===== src/rtl/mem_stage_pkg.sv =====
// Shared types, opcode constants and byte-lane helpers for the memory stage.
// Covers store lane/data generation and load sign/zero extension.
package mem_stage_pkg;

    localparam int REG_COUNT     = 32;
    localparam int RF_ADDR_WIDTH = $clog2(REG_COUNT);

    localparam logic [6:0] OPC_LOAD   = 7'b0000011;
    localparam logic [6:0] OPC_STORE  = 7'b0100011;
    localparam logic [6:0] OPC_OP     = 7'b0110011;
    localparam logic [6:0] OPC_OP_IMM = 7'b0010011;
    localparam logic [6:0] OPC_LUI    = 7'b0110111;
    localparam logic [6:0] OPC_AUIPC  = 7'b0010111;
    localparam logic [6:0] OPC_JAL    = 7'b1101111;
    localparam logic [6:0] OPC_JALR   = 7'b1100111;

    localparam logic [2:0] F3_B  = 3'b000;
    localparam logic [2:0] F3_H  = 3'b001;
    localparam logic [2:0] F3_W  = 3'b010;
    localparam logic [2:0] F3_BU = 3'b100;
    localparam logic [2:0] F3_HU = 3'b101;

    typedef struct packed {
        logic                     valid;
        logic [6:0]               opcode;
        logic [2:0]               funct3;
        logic [RF_ADDR_WIDTH-1:0] rd;
        logic [31:0]              opr_res;
        logic [31:0]              store_data;
    } mem_stage_in_t;

    typedef struct packed {
        logic                     valid;
        logic [RF_ADDR_WIDTH-1:0] rd;
        logic                     rd_we;
        logic [31:0]              rd_data;
        logic                     misaligned;
    } mem_stage_out_t;

    typedef enum logic [1:0] {
        IDLE,
        REQ,
        WAIT
    } state_t;

    function automatic logic writes_rd(input logic [6:0] op);
        logic w;
        w = 1'b0;
        case (op)
            OPC_OP, OPC_OP_IMM, OPC_LUI, OPC_AUIPC,
            OPC_JAL, OPC_JALR, OPC_LOAD: w = 1'b1;
            default:                     w = 1'b0;
        endcase
        return w;
    endfunction

    function automatic logic is_misaligned(input logic [2:0] f3,
                                           input logic [1:0] off);
        logic m;
        m = 1'b0;
        case (f3[1:0])
            2'b01:   m = off[0];
            2'b10:   m = (off != 2'b00);
            default: m = 1'b0;
        endcase
        return m;
    endfunction

    function automatic logic [3:0] store_be(input logic [2:0] f3,
                                            input logic [1:0] off);
        logic [3:0] be;
        be = 4'b1111;
        case (f3[1:0])
            2'b00:   be = 4'b0001 << off;
            2'b01:   be = 4'b0011 << {off[1], 1'b0};
            default: be = 4'b1111;
        endcase
        return be;
    endfunction

    function automatic logic [31:0] store_wdata(input logic [2:0]  f3,
                                                input logic [31:0] data);
        logic [31:0] w;
        w = data;
        case (f3[1:0])
            2'b00:   w = {4{data[7:0]}};
            2'b01:   w = {2{data[15:0]}};
            default: w = data;
        endcase
        return w;
    endfunction

    function automatic logic [31:0] load_extend(input logic [2:0]  f3,
                                                input logic [1:0]  off,
                                                input logic [31:0] rdata);
        logic [31:0] s;
        logic [31:0] r;
        s = rdata >> {off, 3'b000};
        r = rdata;
        case (f3)
            F3_B:    r = {{24{s[7]}}, s[7:0]};
            F3_BU:   r = {24'h0, s[7:0]};
            F3_H:    r = {{16{s[15]}}, s[15:0]};
            F3_HU:   r = {16'h0, s[15:0]};
            F3_W:    r = rdata;
            default: r = rdata;
        endcase
        return r;
    endfunction

endpackage


===== src/rtl/mem_stage.sv =====
// Memory pipeline stage: issues one data-memory access per load/store and
// registers the writeback bundle; non-memory results pass straight through.
import mem_stage_pkg::*;

module mem_stage #(
    parameter int DATA_WIDTH    = 32,
    parameter int NUM_REGISTERS = 32
) (
    input  logic                      clk,
    input  logic                      rst,
    input  mem_stage_in_t             mem_stage_in,
    output mem_stage_out_t            mem_stage_out,
    output logic                      stall,
    output logic                      dmem_req_valid,
    input  logic                      dmem_req_ready,
    output logic [DATA_WIDTH-1:0]     dmem_addr,
    output logic                      dmem_we,
    output logic [DATA_WIDTH/8-1:0]   dmem_be,
    output logic [DATA_WIDTH-1:0]     dmem_wdata,
    input  logic                      dmem_rsp_valid,
    input  logic [DATA_WIDTH-1:0]     dmem_rsp_rdata
);

    localparam int ADDRESS_WIDTH = $clog2(NUM_REGISTERS);

    state_t     state;
    logic       is_load;
    logic       is_store;
    logic       is_mem;
    logic       misal;
    logic       done;
    logic       rd_nz;
    logic [1:0] off;

    assign off      = mem_stage_in.opr_res[1:0];
    assign is_load  = (mem_stage_in.opcode == OPC_LOAD);
    assign is_store = (mem_stage_in.opcode == OPC_STORE);
    assign is_mem   = is_load | is_store;
    assign misal    = is_mem & is_misaligned(mem_stage_in.funct3, off);
    assign rd_nz    = (mem_stage_in.rd != ADDRESS_WIDTH'(0));

    assign done = ((state == REQ) && dmem_we && dmem_req_ready)
                | ((state == WAIT) && dmem_rsp_valid);

    assign stall = mem_stage_in.valid & is_mem & ~misal & ~done;

    // Request fields are captured on entry to REQ so they stay put while
    // the memory withholds ready.
    always_ff @(posedge clk) begin
        if (rst) begin
            state          <= IDLE;
            dmem_req_valid <= 1'b0;
            dmem_addr      <= '0;
            dmem_we        <= 1'b0;
            dmem_be        <= '0;
            dmem_wdata     <= '0;
            mem_stage_out  <= '0;
        end else begin
            mem_stage_out <= '0;
            unique case (state)
                IDLE: begin
                    if (mem_stage_in.valid && is_mem && !misal) begin
                        state          <= REQ;
                        dmem_req_valid <= 1'b1;
                        dmem_addr      <= {mem_stage_in.opr_res[31:2], 2'b00};
                        dmem_we        <= is_store;
                        dmem_be        <= is_store
                                          ? store_be(mem_stage_in.funct3, off)
                                          : 4'b0000;
                        dmem_wdata     <= is_store
                                          ? store_wdata(mem_stage_in.funct3,
                                                        mem_stage_in.store_data)
                                          : 32'h0;
                    end else if (mem_stage_in.valid) begin
                        mem_stage_out.valid      <= 1'b1;
                        mem_stage_out.rd         <= mem_stage_in.rd;
                        mem_stage_out.rd_we      <= !is_mem && rd_nz &&
                                                    writes_rd(mem_stage_in.opcode);
                        mem_stage_out.rd_data    <= is_mem ? 32'h0
                                                           : mem_stage_in.opr_res;
                        mem_stage_out.misaligned <= misal;
                    end
                end
                REQ: begin
                    if (dmem_req_ready) begin
                        dmem_req_valid <= 1'b0;
                        if (dmem_we) begin
                            state               <= IDLE;
                            mem_stage_out.valid <= 1'b1;
                            mem_stage_out.rd    <= mem_stage_in.rd;
                        end else begin
                            state <= WAIT;
                        end
                    end
                end
                WAIT: begin
                    if (dmem_rsp_valid) begin
                        state                 <= IDLE;
                        mem_stage_out.valid   <= 1'b1;
                        mem_stage_out.rd      <= mem_stage_in.rd;
                        mem_stage_out.rd_we   <= rd_nz;
                        mem_stage_out.rd_data <= load_extend(mem_stage_in.funct3,
                                                             off, dmem_rsp_rdata);
                    end
                end
                default: state <= IDLE;
            endcase
        end
    end

endmodule


===== config.mk =====
export PLATFORM = asap7
export DESIGN_NAME = mem_stage
export DESIGN_NICKNAME = d
export VERILOG_FILES = /design/src/rtl/mem_stage_pkg.sv /design/src/rtl/mem_stage.sv
export SDC_FILE = /design/constraint.sdc
export NUM_CORES = 1
export LEC_CHECK = 0
export BUFFER_PORTS_ARGS = -buffer_cell BUFx4_ASAP7_75t_R
export CORE_ASPECT_RATIO = 1.25
export CORE_UTILIZATION = 40
export CORNER = TC
export CTS_BUF_LIST = BUFx16f_ASAP7_75t_R
export DETAILED_ROUTE_END_ITERATION = 12
export PLACE_DENSITY = 0.75
export SLEW_MARGIN = 20
export SYNTH_ARGS = -nofsm -noshare
export SYNTH_HDL_FRONTEND = slang
export SYNTH_SLANG_ARGS = --single-unit

===== constraint.sdc =====
# times in ps, capacitances in fF
create_clock -name clk -period 590 [get_ports clk]
set_clock_uncertainty 10 [all_clocks]
set_input_delay 29.5 -clock clk [delete_from_list [all_inputs] [get_ports clk]]
set_output_delay 29.5 -clock clk [all_outputs]
set_load 2 [all_outputs]

# == After elaboration in Yosys (flattened, before gate mapping) ==
# Index checks and enable logic that the tools add are counted.
# word_totals
ff_bits,110
latchBits,0
ram_bits,0
rom_bits,0
input_bits,116
output_inout_bits,111
wordCells,89
mem_count,0
# op_classes
add_sub_neg,0
mul,0
div_mod_pow,0
n_lt_le_gt_ge,0
n_eq_ne,18
n_shift,3
n_mux,27
bitwise,10
n_reduce_logical,20
# ops
cell,n
case mux 32 bit (4 select lines),1
two-way mux 40 bit,2
case mux 33 bit (2 select lines),1
two-way mux 32 bit,2
case mux 32 bit (2 select lines),1
two-way mux 39 bit,1
>> shifter 32 x 5 -> 16 bit,1
"== test 7 x 6 -> 1 bit, second input constant",3
case mux 6 bit (3 select lines),1
"== test 7 x 5 -> 1 bit, second input constant",2
"== test 7 bit, second input constant",2
two-way mux 6 bit,2
two-way mux 2 bit,4
case mux 4 bit (2 select lines),1
"== test 7 x 2 -> 1 bit, second input constant",1
logical AND 1 bit,7
two-way mux 1 bit,7
OR reduction 7 bit,1
"== test 3 bit, second input constant",2
"!= test 2 bit, second input constant",3
case mux 2 bit (3 select lines),1
AND reduction 3 bit,2
nonzero test 5 bit,1
AND 1 bit,4
15 further kinds,25

# == Depth between registers and ports, before layout ==
# Gate-level depths: netlist of run 1.
# logic_depth
word_depth,12
mapped_depth,8
mapped_depth_nobuf,5

# == Worst setup path before layout of run 1 ==
# No wires, ideal clock.
# synth_timing
kind,register to register
startpoint,register state[1]
endpoint,register dmem_addr[22]
setup_time_ps,20.1
arrival_ps,255.7
required_time_ps,559.9
path_slack_ps,304.2
stages_incl_launch_ff,8
path_buffers,2
period_less_slack_ps,285.8
path_cell_list,DFFHQNx1 > INVx1 > OR3x1 > OR4x1 > BUFx6f > BUFx3 > NAND2x1 > OA211x2
# synth_between
elab_chain_len,2
# synth_lines
item,line,text
from (decl),mem_stage.sv:26,state_t state;
from (signal assigned),mem_stage.sv:51,state <= IDLE;
from (signal assigned),mem_stage.sv:63,state <= REQ;
from (signal assigned),mem_stage.sv:88,state <= IDLE;
zero test 2 bit,mem_stage.sv:60,unique case (state)
AND reduction 2 bit (no source line),-,
to (signal assigned),mem_stage.sv:65,"dmem_addr <= {mem_stage_in.opr_res[31:2], 2'b00};"
to (decl),mem_stage.sv:16,"output logic [DATA_WIDTH-1:0] dmem_addr,"
# Every way passes these cells.
# A chain may end at the register's enable or synchronous reset.

# == Worst setup path after layout of run 1 ==
# layout_timing
startpoint,register state[0]
endpoint,register dmem_addr[7]
# Same word-level chain as after synthesis.

==> run metrics, run 1 <==
status=finished, final reports clean; Antenna Nets Post-Route=0; R2R depth=6; Switching Share=0.2522; die width=14.70 um; average wire per standard cell=2.109 um; maximum vdd ir drop=1.713 mV; R2R Path Start=state[0]$_SDFFE_PP0P_; Top FF cell, synth=DFFHQNx1; Synth cell types=32; Area growth syn-to-layout=33.76%; Layout Nets=980; hold path endpoint=mem_stage_out[19]$_SDFF_PP0_; Worst R2R Setup Slack=198 ps; Post-synth top cells=INVx1, DFFHQNx1, NAND2x1; pin count of the biggest net entering global routing=62; hold wc startpoint=dmem_rsp_rdata[18]; first-pass GRT wire length=3.143 mm; # diodes=0; footprint of the multi-input gates=37.97 um^2; M4 Routed Length=257 um; logic gate share of total power=0.155; Worst EP required=614 ps; CTS Buffer Depth=2; f_max=2.549 GHz; Buf/Inv on CP=2; Core ar.=197.9 um^2; worst hold path type=in -> reg; vias=6,680; Worst Path Arrival=417 ps; unrepaired setup endpoints after global routing=false; Flop pwr share=0.448; Routed WL=2.077 mm; register area share after synthesis=0.3980; Util after Layout=0.5447; Synth Cell Area=80.58 um^2; routability cong.=0.5563; wl on M2=696 um; CTS tree=built; Initial DRC Count=178; CP max-delay cell=DFFHQNx1; Pint=379.2 uW; main area contributors after synthesis=DFFHQNx1, INVx1, OA211x2; switching power=127.9 uW; final setup fails=0; Worst path max stage delay=82 ps; Port Buf Inserts=224; CP delay by family, top=simple AND/OR/NAND/NOR gates; DRC=0; reg2reg end=dmem_addr[7]$_SDFFE_PP0P_; worst slew pin tran=243.8 ps; share of layout cells above drive strength 1=0.4131; Hold Fails Final Rpt=0; Initial Utilization=0.4072; Yosys top cell by area=DFFHQNx1; Global Route Usage Sum=0.09430; Clk network pwr share=0.397; Worst setup SP type=flip-flop; Die Footprint=262.6 um^2; Layout fillers=1,058; # rows=58; WS Path Type=reg -> reg; crit-path cells=INVx2, OR3x1, OR4x1, BUFx3, NAND2x1, OA211x2; cell count after synthesis=657; Die Height=17.87 um; clock slew at reported path FFs=18 ps; routed vias/inst=6.782; max-cap violations=0; hold slack final=0.1308 ps; M3 WL=981 um; Final HPWL DP=1.665 mm; # clock sinks=110; CTS resizes=0; FF+latch area=32.08 um^2; Clock Latency Late Sink=49 ps; CP endpoint kind=flip-flop; Final Max Tran Viols=0; Seq cells post-synth=110; Lkg Pwr=0.1083 uW; CTS buffer count=9; htree depth=3; Slew HR=0.2381; total power=507.2 uW; clock period minus worst slack=392.3 ps; WHS Path Cells=2; CTS root buf=BUFx16f; GR Overflow Total=0; yosys warns=1; Post-CTS Setup Bufs=0; vias in the first global route=6,236; num ports=227; dominant cell by count in the synthesized netlist=INVx1; TritonRoute pass-1 iters=4; Yosys top cell area share=0.3980; worst-path maximum fanout=61; synthesized area per cell=0.1227 um^2; Tcrit/Tclk final=0.6649; total negative slack=0 ps; asr flop ratio synth=0; Power Dens Cells=4706 nW/um^2
cell usage in the layout (no fill, tap or decap):
cell and n:
AND2x2 22, AND3x1 23, AND4x1 14, AO21x1 44
AO221x1 23, AO22x1 14, AO31x2 1, AO32x1 14
AOI211x1 1, AOI21x1 10, BUFx16f 9, BUFx2 15
BUFx3 4, BUFx4 224, CKINVDCx6p67 1, DFFHQNx1 110
INVx1 139, INVx2 4, INVx4 1, INVx5 1
INVx6 2, NAND2x1 54, NAND2x2 1, NAND3x1 1
NOR2x1 16, OA211x2 43, OA21x2 28, OAI21x1 3
OAI22x1 28, OR2x2 3, OR3x1 8, OR4x1 3
OR5x1 3, TIELOx1 2
per-stage QoR:
step                std cells  instance area, um^2  worst slack, ps
floorplan                 658                80.63            304.2
global placement          954                103.0            191.7
detailed placement        954                103.0            185.0
CTS                       982                107.6            225.6
global route              985                107.8            195.7
finish                    985                107.8            197.7
flip-flops by register name (all words and copies together) (netlist names):
name / cells
dmem_be: 4
dmem_addr: 30
dmem_wdata: 32
mem_stage_out: 40
state: 2
dmem_we: 1
dmem_req_valid: 1
per-layer routing:
metal	part of all wire	vias up	global-route usage
M6	0	0	0
M1	-	2641	-
M5	0.068	2	0.04608
M2	0.34	3425	0.1907
M4	0.12	147	0.04277
M3	0.47	465	0.1847
M7	0	-	0
cell families (layout without fill, tap and decap cells):
logic type / after synthesis / after routing / synth area share
buffers and inverters: 189 / 400 / 0.1303
other: 1 / 2 / 0.0005428
AO/OA/AOI/OAI: 209 / 209 / 0.3047
flip-flops: 110 / 110 / 0.3980
AND/OR/NAND/NOR: 148 / 148 / 0.1665
cell type report:
type | count | share of cell area
clock buffer | 9 | 0.02678
tie | 2 | 0.0008116
sequential | 110 | 0.2976
clock inverter | 7 | 0.007845
tap | 116 | 0.03138
inverter | 141 | 0.05789
multi-input combinational | 357 | 0.3522
timing repair buffer | 243 | 0.2255
how the worst max path moves through the flow:
| stage | start | cells past startpoint | slack, ps | endpoint |
|---|---|---|---|---|
| floorplan | state[1]$_SDFFE_PP0P_ | 7 | 304 | dmem_addr[22]$_SDFFE_PP0P_ |
| global placement | mem_stage_in[70] | 8 | 192 | dmem_addr[19]$_SDFFE_PP0P_ |
| detailed placement | mem_stage_in[70] | 8 | 185 | dmem_addr[11]$_SDFFE_PP0P_ |
| CTS | state[0]$_SDFFE_PP0P_ | 6 | 226 | dmem_addr[11]$_SDFFE_PP0P_ |
| global route | state[0]$_SDFFE_PP0P_ | 6 | 196 | dmem_addr[10]$_SDFFE_PP0P_ |
| finish | state[0]$_SDFFE_PP0P_ | 6 | 198 | dmem_addr[7]$_SDFFE_PP0P_ |
power groups by stage:
stage                     registers [uW]  logic [uW]  clock network (uW)
after floorplan                      234        43.9                   0
after global routing                 227        81.9                 210
after global placement               234        76.8                   0
final                                227        78.6                 202
after CTS                            228        78.4                 203
after detailed placement             234        76.8                   0
repair_timing:
item | CTS | global route
hold buffers | 12 | 3
setup endpoints to repair | 0 | 0
hold endpoints to repair | 12 | 3
No activity file was read; power rests on OpenSTA's default activity.
==> run 2, diff against run 1 <==
--- a/config.mk
+++ b/config.mk
@@ -11,7 +11,7 @@
 export CORNER = TC
 export CTS_BUF_LIST = BUFx16f_ASAP7_75t_R
 export DETAILED_ROUTE_END_ITERATION = 12
-export PLACE_DENSITY = 0.75
+export PLACE_DENSITY = 0.78
 export SLEW_MARGIN = 20
 export SYNTH_ARGS = -nofsm -noshare
 export SYNTH_HDL_FRONTEND = slang
==> constraint.sdc (replaced) <==
# times in ps, capacitances in fF
create_clock -name clk -period 360 [get_ports clk]
set_clock_uncertainty 10 [all_clocks]
set_input_delay 18 -clock clk [delete_from_list [all_inputs] [get_ports clk]]
set_output_delay 18 -clock clk [all_outputs]
set_load 2 [all_outputs]
==> run 2 against run 1 <==
  * Global-route usage is 0.43 points higher
  * Clock power grew 80%
  * Critical path type unchanged
  * Utilization is 3.1 points higher
  * Hold slack improved by 1.4 ps
  * Flip-flop and latch count stayed put
  * Largest power group unchanged
  * Critical path depth unchanged
  * Largest cell class unchanged
  * Power rose by 73%
==> run metrics, run 2 (same netlist as run 1, synthesis figures left out) <==
status=finished, final reports clean; htree depth=3; vias in the first global route=6,763; R2R Path Start=state[1]$_SDFFE_PP0P_; hold path endpoint=mem_stage_out[38]$_SDFF_PP0_; # clock sinks=110; M3 WL=1.066 mm; reg2reg end=dmem_addr[6]$_SDFFE_PP0P_; total negative slack=0 ps; # diodes=0; Worst Path Arrival=341 ps; crit-path cells=INVx1, OR3x1, OR4x1, BUFx10, NAND2x1, OA211x2; Clock Latency Late Sink=49 ps; GR Overflow Total=0; Antenna Nets Post-Route=0; CP max-delay cell=DFFHQNx1; Routed WL=2.186 mm; vias=7,088; Worst EP required=384 ps; M4 Routed Length=253 um; unrepaired setup endpoints after global routing=false; Final HPWL DP=1.679 mm; Power Dens Cells=7707 nW/um^2; CTS buffer count=9; wl on M2=735 um; WHS Path Cells=3; CP delay by family, top=simple AND/OR/NAND/NOR gates; TritonRoute pass-1 iters=4; f_max=3.160 GHz; DRC=0; clock period minus worst slack=316.4 ps; Global Route Usage Sum=0.09859; R2R depth=6; Hold Fails Final Rpt=0; Layout Nets=1,054; Die Footprint=262.6 um^2; Worst setup SP type=flip-flop; final worst setup slack=43.59 ps; CTS tree=built; highest routed layer=M5; Tcrit/Tclk final=0.8789; top flop regs=mem_stage_out: 40 flops, dmem_wdata: 32 flops, dmem_addr: 30 flops; first-pass GRT wire length=3.298 mm; max-cap violations=0; Worst R2R Setup Slack=44 ps; share of layout cells above drive strength 1=0.4592; Port Buf Inserts=224; average wire per standard cell=2.064 um; leading cell types in the layout, fill and taps excluded=BUFx4, INVx1, DFFHQNx1, BUFx2, NAND2x1; pin count of the biggest net entering global routing=63; Worst path max stage delay=54 ps; Lkg Pwr=0.1160 uW; Slew HR=0.4962; routed vias/inst=6.693; maximum vdd ir drop=3.738 mV; Die Height=17.87 um; worst slew pin tran=161.2 ps; register with the most flip-flops=mem_stage_out; clock slew at reported path FFs=14 ps; Core ar.=197.9 um^2; CP endpoint kind=flip-flop; num ports=227; post-place setup slack=65.26 ps; Buf/Inv on CP=2; WS Path Type=reg -> reg; worst hold path type=in -> reg; Initial DRC Count=200; hold wc startpoint=mem_stage_in[68]; die width=14.70 um; Largest register FFs=40; CTS root buf=BUFx16f; CTS resizes=0; routability cong.=0.5457; final setup fails=0; Area growth syn-to-layout=41.41%; leading cell type in the layout, fill and taps excluded=BUFx4; worst-path maximum fanout=62; CTS Buffer Depth=2; Final Max Tran Viols=0; # rows=58; Initial Utilization=0.4072
-- run 2: layout make-up --
| cell class | count | area [um^2] |
|---|---|---|
| clock inverters | 5 | 0.6561 |
| tie cells | 2 | 0.08748 |
| clock buffers | 11 | 3.528 |
| flip-flops and latches | 110 | 32.08 |
| inverters | 141 | 6.240 |
| multi-input cells | 357 | 37.97 |
| well taps | 116 | 3.383 |
| repair buffers | 317 | 30.02 |
| fillers | 993 | 83.92 |
-- run 2: worst max-delay path by stage --
stage | from | endpoint | slack [ps] | depth (start not counted)
after global routing | state[0]$_SDFFE_PP0P_ | mem_stage_out[28]$_SDFF_PP0_ | 49 | 5
final | state[1]$_SDFFE_PP0P_ | dmem_addr[6]$_SDFFE_PP0P_ | 44 | 6
after CTS | state[1]$_SDFFE_PP0P_ | dmem_wdata[27]$_SDFFE_PP0P_ | 60 | 7
after floorplan | state[1]$_SDFFE_PP0P_ | dmem_addr[22]$_SDFFE_PP0P_ | 74 | 7
after global placement | state[1]$_SDFFE_PP0P_ | dmem_wdata[27]$_SDFFE_PP0P_ | 67 | 7
after detailed placement | state[1]$_SDFFE_PP0P_ | dmem_wdata[27]$_SDFFE_PP0P_ | 65 | 7
-- run 2: routing by layer --
layer | vias up | global-route usage
M1 | 2789 | -
M2 | 3649 | 0.1990
M3 | 500 | 0.2015
M4 | 150 | 0.04125
M5 | 0 | 0.04065
M6 | 0 | 0
M7 | - | 0
-- run 2: worst min-delay path: stages --
cell	delay, ps
BUFx2	15
BUFx4	24
AND4x1	16
-- run 2: repair_timing --
item	in CTS	in global routing
hold buffers	75	4
endpoints found under the hold margin	65	4
setup buffers	0	0
-- run 2: per-stage QoR --
stage            util  cell area (um^2)  cells  total power [uW]  hold slack [ps]
4_1_cts        0.5744             113.7   1055             879.8           0.1636
5_1_grt        0.5759             114.0   1059             896.2           0.5669
3_5_place_dp   0.5256             104.0    964             510.7            37.15
3_3_place_gp   0.5256             104.0    964             510.2            37.12
6_report       0.5759             114.0   1059             878.2            1.495
2_1_floorplan       -             80.63    658             454.7            10.77
-- run 2: power breakdown --
group | internal [uW] | leakage, uW | total, uW | switching (uW)
registers | 370 | 0.0243 | 372 | 2.16
clock network | 217 | 0.00614 | 364 | 147
logic | 78.7 | 0.0856 | 142 | 63.2
